File: config.mk
export PLATFORM = asap7
export DESIGN_NAME = tlp_fifo_packer
export DESIGN_NICKNAME = d
export VERILOG_FILES = /design/src/rtl/tlp_fifo_packer_pkg.sv /design/src/rtl/tlp_fifo_packer.sv
export SDC_FILE = /design/constraint.sdc
export NUM_CORES = 1
export LEC_CHECK = 0
export ABC_AREA = 1
export BUFFER_PORTS_ARGS = -buffer_cell BUFx2_ASAP7_75t_R
export CAP_MARGIN = 20
export CELL_PAD_IN_SITES_DETAIL_PLACEMENT = 0
export CELL_PAD_IN_SITES_GLOBAL_PLACEMENT = 1
export CORE_MARGIN = 2.5
export CORE_UTILIZATION = 30
export CORNER = TC
export DETAILED_ROUTE_END_ITERATION = 10
export PLACE_DENSITY_LB_ADDON = 0.1
export SLEW_MARGIN = 20
export SYNTH_ARGS = -nofsm -noshare
export SYNTH_HDL_FRONTEND = slang
export SYNTH_SLANG_ARGS = --single-unit
File: constraint.sdc
# times in ps, capacitances in fF
create_clock -name pcie_clk -period 1950 [get_ports pcie_clk]
set_input_delay 390 -clock pcie_clk [delete_from_list [all_inputs] [get_ports pcie_clk]]
set_output_delay 390 -clock pcie_clk [all_outputs]
set_load 1 [all_outputs]
File: src/rtl/tlp_fifo_packer_pkg.sv
// Shared definitions for the TX FIFO word format, packer state encoding and
// the TLP fmt/type fields used by the optional memory-write filter.
package tlp_fifo_packer_pkg;

  // 72-bit TX FIFO word layout consumed by the XGMII transmit engine
  localparam int unsigned FifoWidth    = 72;
  localparam int unsigned FifoStartBit = 64;
  localparam int unsigned FifoLastBit  = 65;
  localparam int unsigned FifoLoEnBit  = 66;
  localparam int unsigned FifoHiEnBit  = 67;
  localparam int unsigned FifoIfgBit   = 68;

  // Packer states: IDLE / PASS / DROP
  typedef enum logic [1:0] {
    StIdle = 2'd0,
    StPass = 2'd1,
    StDrop = 2'd2
  } state_e;

  // TLP header DW0 fmt[30:29] and type[28:24] values
  localparam logic [1:0] TlpFmt3dwData = 2'b10;
  localparam logic [1:0] TlpFmt4dwData = 2'b11;
  localparam logic [4:0] TlpTypeMem    = 5'b00000;

endpackage

File: src/rtl/tlp_fifo_packer.sv
// Packs outbound 64-bit AXI-Stream TLPs into 72-bit framed TX FIFO words.
// Only whole multi-beat TLPs of at most MAX_BEATS words are written; longer
// ones are cut at MAX_BEATS and the remainder discarded.
// Build option: define TLP_FILTER_MWR_EN to admit only memory-write TLPs.
module tlp_fifo_packer
  import tlp_fifo_packer_pkg::*;
#(
  parameter int unsigned MAX_BEATS = 64
) (
  input  logic                 pcie_clk,
  input  logic                 sys_rst,
  input  logic [63:0]          s_axis_tdata,
  input  logic [7:0]           s_axis_tkeep,
  input  logic                 s_axis_tlast,
  input  logic                 s_axis_tvalid,
  output logic                 s_axis_tready,
  output logic [FifoWidth-1:0] din,
  output logic                 wr_en,
  input  logic                 prog_full,
  output logic [31:0]          pkt_cnt,
  output logic [31:0]          drop_cnt,
  output logic [31:0]          trunc_cnt
);

  state_e                 state_q, state_d;
  logic [7:0]             beat_q, beat_d;
  logic [FifoWidth-1:0]   din_q, din_d;
  logic                   wr_en_q, wr_en_d;
  logic [31:0]            pkt_q, pkt_d, drop_q, drop_d, trunc_q, trunc_d;
  logic                   ready_c, hs, filter_pass;
  logic [7:0]             beat_inc;
  logic [7:0]             max_beats;

  assign max_beats = 8'(MAX_BEATS);
  assign beat_inc  = beat_q + 8'd1;

`ifdef TLP_FILTER_MWR_EN
  // Memory write, 3DW or 4DW header with data
  function automatic logic is_mem_write(input logic [31:0] dw0);
    return ((dw0[30:29] == TlpFmt3dwData) || (dw0[30:29] == TlpFmt4dwData)) &&
           (dw0[28:24] == TlpTypeMem);
  endfunction
  assign filter_pass = is_mem_write(s_axis_tdata[31:0]);
`else
  assign filter_pass = 1'b1;
`endif

  // Ready is held low while in reset so nothing handshakes before the FSM runs
  assign s_axis_tready = ready_c & ~sys_rst;
  assign hs            = s_axis_tvalid & ready_c;

  // Next-state, FIFO word formatting and counter updates
  always_comb begin
    state_d = state_q;
    beat_d  = beat_q;
    din_d   = '0;
    din_d[63:0]        = s_axis_tdata;
    din_d[FifoLoEnBit] = |s_axis_tkeep[3:0];
    din_d[FifoHiEnBit] = |s_axis_tkeep[7:4];
    wr_en_d = 1'b0;
    pkt_d   = pkt_q;
    drop_d  = drop_q;
    trunc_d = trunc_q;
    ready_c = 1'b1;
    unique case (state_q)
      StIdle: begin
        // Admission needs room for a full MAX_BEATS packet; PASS never stalls
        ready_c = ~prog_full;
        if (hs) begin
          if (s_axis_tlast || !filter_pass) begin
            drop_d = drop_q + 32'd1;
            if (!s_axis_tlast) state_d = StDrop;
          end else begin
            wr_en_d             = 1'b1;
            din_d[FifoStartBit] = 1'b1;
            beat_d              = 8'd1;
            state_d             = StPass;
          end
        end
      end
      StPass: begin
        if (hs) begin
          wr_en_d = 1'b1;
          beat_d  = beat_inc;
          if (s_axis_tlast) begin
            din_d[FifoLastBit] = 1'b1;
            din_d[FifoIfgBit]  = 1'b1;
            pkt_d              = pkt_q + 32'd1;
            state_d            = StIdle;
          end else if (beat_inc == max_beats) begin
            // Close the frame here and swallow the rest of the TLP
            din_d[FifoLastBit] = 1'b1;
            din_d[FifoIfgBit]  = 1'b1;
            trunc_d            = trunc_q + 32'd1;
            state_d            = StDrop;
          end
        end
      end
      StDrop: begin
        if (hs && s_axis_tlast) state_d = StIdle;
      end
      default: state_d = StIdle;
    endcase
  end

  // State, registered FIFO write port and statistics
  always_ff @(posedge pcie_clk or posedge sys_rst) begin
    if (sys_rst) begin
      state_q <= StIdle;
      beat_q  <= '0;
      din_q   <= '0;
      wr_en_q <= 1'b0;
      pkt_q   <= '0;
      drop_q  <= '0;
      trunc_q <= '0;
    end else begin
      state_q <= state_d;
      beat_q  <= beat_d;
      din_q   <= din_d;
      wr_en_q <= wr_en_d;
      pkt_q   <= pkt_d;
      drop_q  <= drop_d;
      trunc_q <= trunc_d;
    end
  end

  assign din       = din_q;
  assign wr_en     = wr_en_q;
  assign pkt_cnt   = pkt_q;
  assign drop_cnt  = drop_q;
  assign trunc_cnt = trunc_q;

endmodule

==> results of run 1 <==
## critical path, delay by kind of cell
| kind | cells | cell delay, ps |
|---|---|---|
| buf+inv | 3 | 66 |
| compound gates | 1 | 30 |
## power by group through the flow
stage          sequential (mW)  clock (mW)  combinational [mW]
2_1_floorplan           0.0971           0              0.0339
3_3_place_gp            0.0993           0              0.0434
3_5_place_dp            0.0994           0              0.0436
4_1_cts                 0.0974      0.0915              0.0437
5_1_grt                 0.0979      0.0949              0.0458
6_report                0.0973      0.0884              0.0424
## layer usage
metal  part of all wire  routed length, um
M2                 0.34               1060
M3                 0.43               1310
M4                 0.13                385
M5                 0.10                318
M6                    0                  0
M7                    0                  0
## registers in the layout (all words and copies together), names as in the netlist
name       flops
din           68
state_q        2
trunc_cnt     32
wr_en          1
pkt_cnt       32
beat_q         8
drop_cnt      32
## worst paths after layout
check,startpoint,slack [ps],end
min in group asynchronous,sys_rst,310,din[40]
max in group asynchronous,sys_rst,1498,pkt_cnt[11]
min,beat_q[7],59,beat_q[7]
min reg2reg,beat_q[7],59,beat_q[7]
max,sys_rst,1067,s_axis_tready
max reg2reg,state_q[1],1559,trunc_cnt[10]
## synth_stat cells (all sizes together)
| library cell | n | share of area |
|---|---|---|
| AO21 | 10 | 0.0071 |
| XNOR2 | 1 | 0.0013 |
| AOI21 | 16 | 0.015 |
| DFFASRHQN | 175 | 0.54 |
| XOR2 | 74 | 0.096 |
| OR2 | 2 | 0.0014 |
| BUF | 11 | 0.011 |
| NAND2 | 55 | 0.042 |
| NAND3 | 22 | 0.031 |
| OAI21 | 12 | 0.011 |
| AND2 | 21 | 0.015 |
| AND5 | 1 | 0.0024 |
| OA21 | 9 | 0.0074 |
| OR4 | 10 | 0.0083 |
| NOR3 | 9 | 0.012 |
| AND4 | 13 | 0.011 |
| AND3 | 37 | 0.026 |
| OR3 | 13 | 0.0092 |
| INV | 200 | 0.071 |
| OAI22 | 1 | 0.0012 |
| TIEHI | 1 | 0.00035 |
| TIELO | 1 | 0.00035 |
| AOI22 | 1 | 0.0012 |
| NOR2 | 111 | 0.082 |
## layout make-up
class                   instances  area, um^2
clock buffers                  25        4.52
clock inverters                 7       0.598
fillers                      2140         247
inverters                     200        8.86
multi-input cells             418        47.0
flip-flops and latches        175        66.3
well taps                     148        4.32
tie cells                     178        7.79
repair buffers                246        18.0
## cells by family (layout without fill, tap and decap cells)
| kind of cell | after synthesis | in the layout | share of synthesized area |
|---|---|---|---|
| flip-flops | 175 | 175 | 0.537 |
| XOR/XNOR | 75 | 75 | 0.0976 |
| other | 2 | 178 | 0.000708 |
| AO/OA/AOI/OAI | 49 | 49 | 0.0433 |
| AND/OR/NAND/NOR | 294 | 294 | 0.239 |
| buffers and inverters | 211 | 478 | 0.0824 |
==> flow_metrics.env, run 1 <==
export IMPL_crit_arrival_ps=493
export IMPL_ys_ff_latch=175
export IMPL_drive_above_1_share=0.324
export IMPL_hold_buffers=0
export IMPL_drt_vias_per_instance=5.64
export IMPL_dr_total_vias=7873
export IMPL_overflow=0
export IMPL_pwr_share_clk=0.388
export IMPL_rsz0062_at_grt="false"
export IMPL_numPortBuffers=243
export IMPL_slew_headroom=0.366
export IMPL_yosysSeqAreaShare=0.537
export IMPL_fin_crit_sh=0.453
export IMPL_use_m4=0.0428
export IMPL_grt_pass1_wl_um=4620
export IMPL_dpl_worst_slack_ps=1066
export IMPL_initial_core_util=0.306
export IMPL_crit_path_end_kind="primary output"
export IMPL_core_um2=405
export IMPL_p_int_mw=0.155
export IMPL_hold_viol_final=0
export IMPL_layout_common_cells="246 x BUFx2, 194 x INVx1, 175 x DFFASRHQNx1, 175 x TIEHIx1, 103 x NOR2x1"
export IMPL_rows=74
export IMPL_cts_tree="done"
export IMPL_wl_per_cell_um=2.20
export IMPL_hold_depth=1
export IMPL_worstPathRequired_ps=1560
export IMPL_syn_avg_cell_area_um2=0.153
export IMPL_final_nets=1313
export IMPL_syn_area_um2=124
export IMPL_worstRegToRegCells=9
export IMPL_cts_setup_buffers=0
export IMPL_finalNonFillerCells=1397
export IMPL_tightest_slew_ps=203
export IMPL_p_sw_mw=0.0726
export IMPL_crit_top_cell="BUFx2"
export IMPL_dieArea_um2=640
export IMPL_finClkSkew_ps=6.07
export IMPL_fin_util=0.389
export IMPL_setup_ws_ps=1067
export IMPL_dp_cells=1365
export IMPL_fp_dieH_um=25.3
export IMPL_numCtsBuffers=17
export IMPL_p_total_mw=0.228
export IMPL_fin_tns_setup_ps=0
export IMPL_power_density_nw_per_um2=1450
export IMPL_path_max_fanout=23
export IMPL_crit_type="in -> out"
export IMPL_dr_pass1_iters=4
export IMPL_maxCapViolations=0
export IMPL_clk_latency_ps=88
export IMPL_setup_violations=0
export IMPL_hpwl_um=2490
export IMPL_drt_total_wl_um=3070
export IMPL_htree_num_levels=4
export IMPL_grt_pass1_vias=7728
export IMPL_seq_power_share=0.427
export IMPL_clk_pin_slew_worst_paths_ps=16
export IMPL_slew_viol_final=0
export IMPL_netSwitchingFraction=0.318
export IMPL_grt_max_degree=96
export IMPL_drtIter0Drc=105
export IMPL_ant_nets=0
export IMPL_grt_busiest_layer="M2"
export IMPL_m2_usage=0.107
export IMPL_cp_cell_sequence="BUFx2 > INVx4 > OA21x2 > BUFx2"
export IMPL_die_w_um=25.3
export IMPL_use_m3=0.104
export IMPL_whs_ps=59.4
export IMPL_slowest_stage="OA21x2"
export IMPL_cp_slowest_stage_delay_ps=30
export IMPL_root_buffer="BUFx4"
export IMPL_grt_util_all_layers=0.0587
export IMPL_start_kind="input port"
export IMPL_final_common_cell="BUFx2"
export IMPL_drc=0
export IMPL_netlist_instances=806
export IMPL_area_growth_pct=27.4
export IMPL_gp_congestion=0.527
export IMPL_finalCriticalPeriod_ps=883
export IMPL_max_freq_mhz=1130
export IMPL_ys_types=32
export IMPL_diodes=0
export IMPL_placed_area_um2=152
export IMPL_max_vdd_ir_drop_v=0.000565
export IMPL_cts_sinks=175
export IMPL_p_comb_frac=0.186
export IMPL_hp_class="reg -> reg"
export IMPL_fin_area_um2=157
export IMPL_leakagePower_nw=113
export IMPL_ioPinCount=247
export IMPL_outcome="completed"
export IMPL_clockBufferDepth=2
export IMPL_yosysWarnings=1
export IMPL_cts_resized=0
(Power assumes the default switching activity.)
==> run 2, diff against run 1 <==
clock period = 860 ps   (was 1950 ps; I/O delays follow)
==> flow_metrics.env, run 2 (same netlist as run 1, synthesis figures left out) <==
export IMPL_pwr_share_clk=0.380
export IMPL_final_nets=1314
export IMPL_ioPinCount=247
export IMPL_initial_core_util=0.306
export IMPL_cts_setup_buffers=0
export IMPL_hpwl_um=2490
export IMPL_p_int_mw=0.337
export IMPL_slew_headroom=0.359
export IMPL_crit_start="sys_rst"
export IMPL_numPortBuffers=243
export IMPL_fin_tns_setup_ps=0
export IMPL_netSwitchingFraction=0.340
export IMPL_worstPathRequired_ps=688
export IMPL_drc=0
export IMPL_rsz0062_at_grt="false"
export IMPL_maxCapViolations=0
export IMPL_leakagePower_nw=113
export IMPL_grt_pass1_wl_um=4600
export IMPL_dr_pass1_iters=4
export IMPL_max_vdd_ir_drop_v=0.00108
export IMPL_ant_nets=0
export IMPL_cts_sinks=175
export IMPL_tightest_slew_ps=205
export IMPL_whs_ps=59.4
export IMPL_finClkSkew_ps=6.27
export IMPL_area_growth_pct=27.7
export IMPL_diodes=0
export IMPL_power_density_nw_per_um2=3240
export IMPL_max_freq_mhz=2200
export IMPL_clk_pin_slew_worst_paths_ps=17
export IMPL_drt_vias_per_instance=5.71
export IMPL_p_comb_frac=0.189
export IMPL_hold_buffers=0
export IMPL_die_w_um=25.3
export IMPL_htree_num_levels=4
export IMPL_path_max_fanout=36
export IMPL_min_from="beat_q[7]"
export IMPL_setup_violations=0
export IMPL_largest_register_ffs=68
export IMPL_wl_per_cell_um=2.19
export IMPL_hold_viol_final=0
export IMPL_dieArea_um2=640
export IMPL_fp_dieH_um=25.3
export IMPL_grt_pass1_vias=7752
export IMPL_root_buffer="BUFx4"
export IMPL_rows=74
export IMPL_gp_congestion=0.530
export IMPL_outcome="completed"
export IMPL_seq_power_share=0.431
export IMPL_clockBufferDepth=2
export IMPL_drt_total_wl_um=3060
export IMPL_overflow=0
export IMPL_cts_tree="done"
export IMPL_crit_arrival_ps=283
export IMPL_final_common_cell="BUFx2"
export IMPL_grt_util_all_layers=0.0590
export IMPL_start_kind="input port"
export IMPL_drtIter0Drc=108
export IMPL_crit_type="in -> out"
export IMPL_layout_common_cells="243 x BUFx2, 194 x INVx1, 175 x DFFASRHQNx1, 175 x TIEHIx1, 103 x NOR2x1"
export IMPL_drive_above_1_share=0.324
export IMPL_clk_latency_ps=91
export IMPL_p_sw_mw=0.174
export IMPL_hp_class="reg -> reg"
export IMPL_r2r_start="state_q[1]"
export IMPL_crit_path_end_kind="primary output"
export IMPL_slew_viol_final=0
export IMPL_core_um2=405
export IMPL_fin_crit_sh=0.529
export IMPL_numCtsBuffers=17
export IMPL_dr_total_vias=7978
export IMPL_p_total_mw=0.511
export IMPL_rrSetupSlack_ps=459
export IMPL_grt_max_degree=54
export IMPL_cts_resized=0
export IMPL_finalCriticalPeriod_ps=455
[run 2: cell count changes in the layout (fill, tap and decap cells not counted)]
| cell | change |
|---|---|
| BUFx10 | -2 |
| BUFx3 | +2 |
| INVx3 | +1 |
| BUFx8 | -2 |
| INVx5 | +3 |
| INVx4 | -7 |
| CKINVDCx5p33 | +3 |
| INVx6 | +5 |
| BUFx6f | -1 |
| BUFx2 | -3 |
[run 2: path summary, 6_finish.rpt]
path	endpoint	depth (start not counted)
hold / removal	beat_q[7]	1
setup reg to reg	trunc_cnt[10]	9
max in group asynchronous	trunc_cnt[7]	3
hold reg to reg	beat_q[7]	1
min in group asynchronous	din[30]	2
setup / recovery	s_axis_tready	4
[run 2: metal layers]
| metal | global-route usage | wire length (um) | vias to the layer above |
|---|---|---|---|
| M5 | 0.0391 | 287 | 4 |
| M2 | 0.109 | 1070 | 4322 |
| M1 | - | - | 3071 |
| M6 | 0 | 4 | 0 |
| M7 | 0 | 0 | - |
| M3 | 0.104 | 1310 | 385 |
| M4 | 0.0436 | 388 | 196 |
[run 2: metrics by stage]
stage          setup WS (ps)  area [um^2]  cells  utilization
6_report                 405          158   1396        0.390
5_1_grt                  398          158   1396        0.390
4_1_cts                  406          158   1396        0.390
3_5_place_dp             378          152   1366        0.377
3_3_place_gp             381          152   1366        0.377
2_1_floorplan            186          131    982            -
[run 2: cell type report]
type,count,area (um^2)
clock buffers,18,3.54
clock inverters,12,1.90
fillers,2107,247
inverters,200,8.88
multi-input cells,418,47.0
flip-flops and latches,175,66.3
well taps,148,4.32
tie cells,178,7.79
repair buffers,247,18.1
[run 2: critical path: stages]
cell and delay, ps:
BUFx2 20, INVx5 30, OA21x2 32, BUFx2 19
[run 2: power groups by stage]
stage | clock network [mW] | registers (mW) | logic, mW
final | 0.194 | 0.220 | 0.0967
after global routing | 0.210 | 0.222 | 0.104
after CTS | 0.201 | 0.221 | 0.0995
after detailed placement | 0 | 0.225 | 0.0994
after global placement | 0 | 0.225 | 0.0991
after floorplan | 0 | 0.219 | 0.0768
==> run 3, diff against run 2 <==
ABC_AREA = 0   (was 1)
clock period = 380 ps   (was 860 ps; I/O delays follow)
==> flow_metrics.env, run 3 <==
export IMPL_ys_types=24
export IMPL_final_nets=1231
export IMPL_drc=0
export IMPL_ys_flop_type="DFFASRHQNx1"
export IMPL_hp_class="in -> reg"
export IMPL_wl_m4_um=375
export IMPL_fin_util=0.421
export IMPL_worstPathRequired_ps=446
export IMPL_cp_slowest_stage_delay_ps=78
export IMPL_fin_area_um2=148
export IMPL_fp_dieH_um=23.9
export IMPL_synth_top_area_cell="DFFASRHQNx1"
export IMPL_r2r_start="trunc_cnt[8]"
export IMPL_rows=69
export IMPL_crit_path_end_kind="register"
export IMPL_hold_viol_final=0
export IMPL_fin_crit_sh=0.925
export IMPL_core_um2=351
export IMPL_overflow=0
export IMPL_final_common_cell="BUFx2"
export IMPL_largest_register_ffs=68
export IMPL_reg2reg_to="trunc_cnt[23]"
export IMPL_max_freq_mhz=2850
export IMPL_drt_total_wl_um=2780
export IMPL_area_growth_pct=37.8
export IMPL_cts_sinks=175
export IMPL_diodes=0
export IMPL_cp_cell_sequence="OR3x1 > OR4x1 > OR5x1 > OR4x1 > XNOR2x2"
export IMPL_ant_nets=0
export IMPL_tightest_slew_ps=250
export IMPL_finClkSkew_ps=6.31
export IMPL_layout_common_cells="325 x BUFx2, 175 x DFFASRHQNx1, 175 x TIEHIx1, 174 x INVx1, 77 x XNOR2x2"
export IMPL_yosysWarnings=1
export IMPL_dr_pass1_iters=4
export IMPL_yosysTopAreaCellShare=0.619
export IMPL_slew_headroom=0.217
export IMPL_netlist_instances=642
export IMPL_power_density_nw_per_um2=8280
export IMPL_ys_ff_latch=175
export IMPL_maxCapViolations=0
export IMPL_crit_top_cell="OR4x1"
export IMPL_path_max_fanout=9
export IMPL_clockBufferDepth=2
export IMPL_drtIter0Drc=146
export IMPL_synth_comb_area_leader="simple AND/OR/NAND/NOR gates"
export IMPL_grt_max_degree=161
export IMPL_setup_violations=0
export IMPL_grt_util_all_layers=0.0583
export IMPL_crit_type="reg -> reg"
export IMPL_outcome="completed"
export IMPL_wl_m3_um=1170
export IMPL_wl_per_cell_um=2.13
export IMPL_finalNonFillerCells=1305
export IMPL_cts_tree="done"
export IMPL_slowest_stage="OR5x1"
export IMPL_htree_num_levels=4
export IMPL_numPortBuffers=243
export IMPL_fin_tns_setup_ps=0
export IMPL_die_w_um=23.9
export IMPL_hpwl_um=2170
export IMPL_grt_pass1_vias=6962
export IMPL_synth_compound_area_share=0.0265
export IMPL_drive_above_1_share=0.410
export IMPL_min_to="din[10]"
export IMPL_dr_total_vias=7438
export IMPL_crit_arrival_ps=417
export IMPL_initial_core_util=0.305
export IMPL_min_from="s_axis_tdata[10]"
export IMPL_synthArstFlopShare=1.00
export IMPL_highest_layer="M5"
export IMPL_ioPinCount=247
export IMPL_synthTopCellsByArea="DFFASRHQNx1 62%, XNOR2x2 12%, INVx1 7.1%"
export IMPL_start_kind="register"
export IMPL_critical_path_top_delay_family="simple AND/OR/NAND/NOR gates"
export IMPL_rsz0062_at_grt="false"
export IMPL_clk_latency_ps=87
export IMPL_whs_ps=6.55
export IMPL_syn_area_um2=107
export IMPL_finalCriticalPeriod_ps=351
export IMPL_drt_vias_per_instance=5.70
export IMPL_synthXorXnorAreaFrac=0.123
export IMPL_grt_pass1_wl_um=4110
export IMPL_crit_buf_inv=0
export IMPL_slew_viol_final=0
export IMPL_dieArea_um2=571
export IMPL_synthTopCellsByCount="175 x DFFASRHQNx1, 175 x INVx1, 77 x XNOR2x2"
export IMPL_synth_adder_area_share=0
export IMPL_worstRegToRegCells=5
export IMPL_rrSetupSlack_ps=29
export IMPL_dp_cells=1194
export IMPL_max_vdd_ir_drop_v=0.00272
export IMPL_clk_pin_slew_worst_paths_ps=17
export IMPL_m2_length_um=1040
export IMPL_hold_depth=2
export IMPL_yosysSeqAreaShare=0.619
export IMPL_synthSimpleGateAreaFrac=0.149
export IMPL_numCtsBuffers=17
export IMPL_placed_area_um2=137
export IMPL_gp_congestion=0.535
export IMPL_root_buffer="BUFx4"
export IMPL_leakagePower_nw=98.3
export IMPL_syn_avg_cell_area_um2=0.167
==> run 3: cell types whose count changed after synthesis, moves of 19 or more <==
cell,change
XNOR2x2,+76
NAND2x1,-42
OR4x1,+26
OR3x1,+40
INVx1,-20
XOR2x2,-71
NAND3x1,-19
NOR2x1,-90
AND3x1,-32
OR5x1,+19
==> run 3: kinds of logic (layout without fill, tap and decap cells) <==
logic type / Yosys count / in the layout
XOR/XNOR: 82 / 82
other: 2 / 178
AND/OR/NAND/NOR: 169 / 169
buffers and inverters: 189 / 538
flip-flops: 175 / 175
AO/OA/AOI/OAI: 25 / 25
==> run 3: area by class of cell <==
cell class / instances / area [um^2]
Fill cell: 1823 / 203
Clock inverter: 2 / 0.146
Inverter: 175 / 7.71
Tap cell: 138 / 4.02
Timing Repair Buffer: 331 / 24.4
Sequential cell: 175 / 66.3
Clock buffer: 30 / 5.39
Tie cell: 178 / 7.79
Multi-Input combinational cell: 276 / 32.0
==> run 3: how the worst max path moves through the flow <==
| stage | start | endpoint | cells after the start |
|---|---|---|---|
| finish | trunc_cnt[8] | trunc_cnt[23] | 5 |
| global route | state_q[0] | s_axis_tready | 3 |
| CTS | state_q[0] | s_axis_tready | 3 |
| detailed placement | s_axis_tvalid | trunc_cnt[31] | 6 |
| global placement | s_axis_tvalid | trunc_cnt[31] | 6 |
| floorplan | beat_q[2] | trunc_cnt[31] | 7 |
==> run 3: worst register-to-register path, stage delays in order, from the launching register on <==
cell and delay (ps):
DFFASRHQNx1 73, OR3x1 47, OR4x1 53, OR5x1 78, OR4x1 52, XNOR2x2 30
==> run 3: repair_timing <==
item / CTS / global route
setup buffers: 0 / 0
endpoints found under the hold margin: 79 / 14
hold buffers: 65 / 14
gates resized for setup: 0 / 0
==> run 3: report_power, final <==
part / switching [mW] / leakage (nW) / internal, mW
combinational: 0.108 / 60.2 / 0.116
sequential: 0.0429 / 30.3 / 0.478
clock: 0.192 / 7.91 / 0.285
==> run 3: metal layers <==
layer | global-route usage | up-vias
M3 | 0.104 | 406
M2 | 0.122 | 4095
M1 | - | 2807
M4 | 0.0391 | 130
M6 | 0 | 0
M5 | 0.0248 | 0
M7 | 0 | -
==> run 3: through the flow <==
step / worst slack [ps] / power, mW
CTS: 25.5 / 1.24
finish: 28.6 / 1.22
detailed placement: 27.8 / 0.746
global placement: 30.1 / 0.746
global route: 17.6 / 1.27
floorplan: 33.8 / 0.658
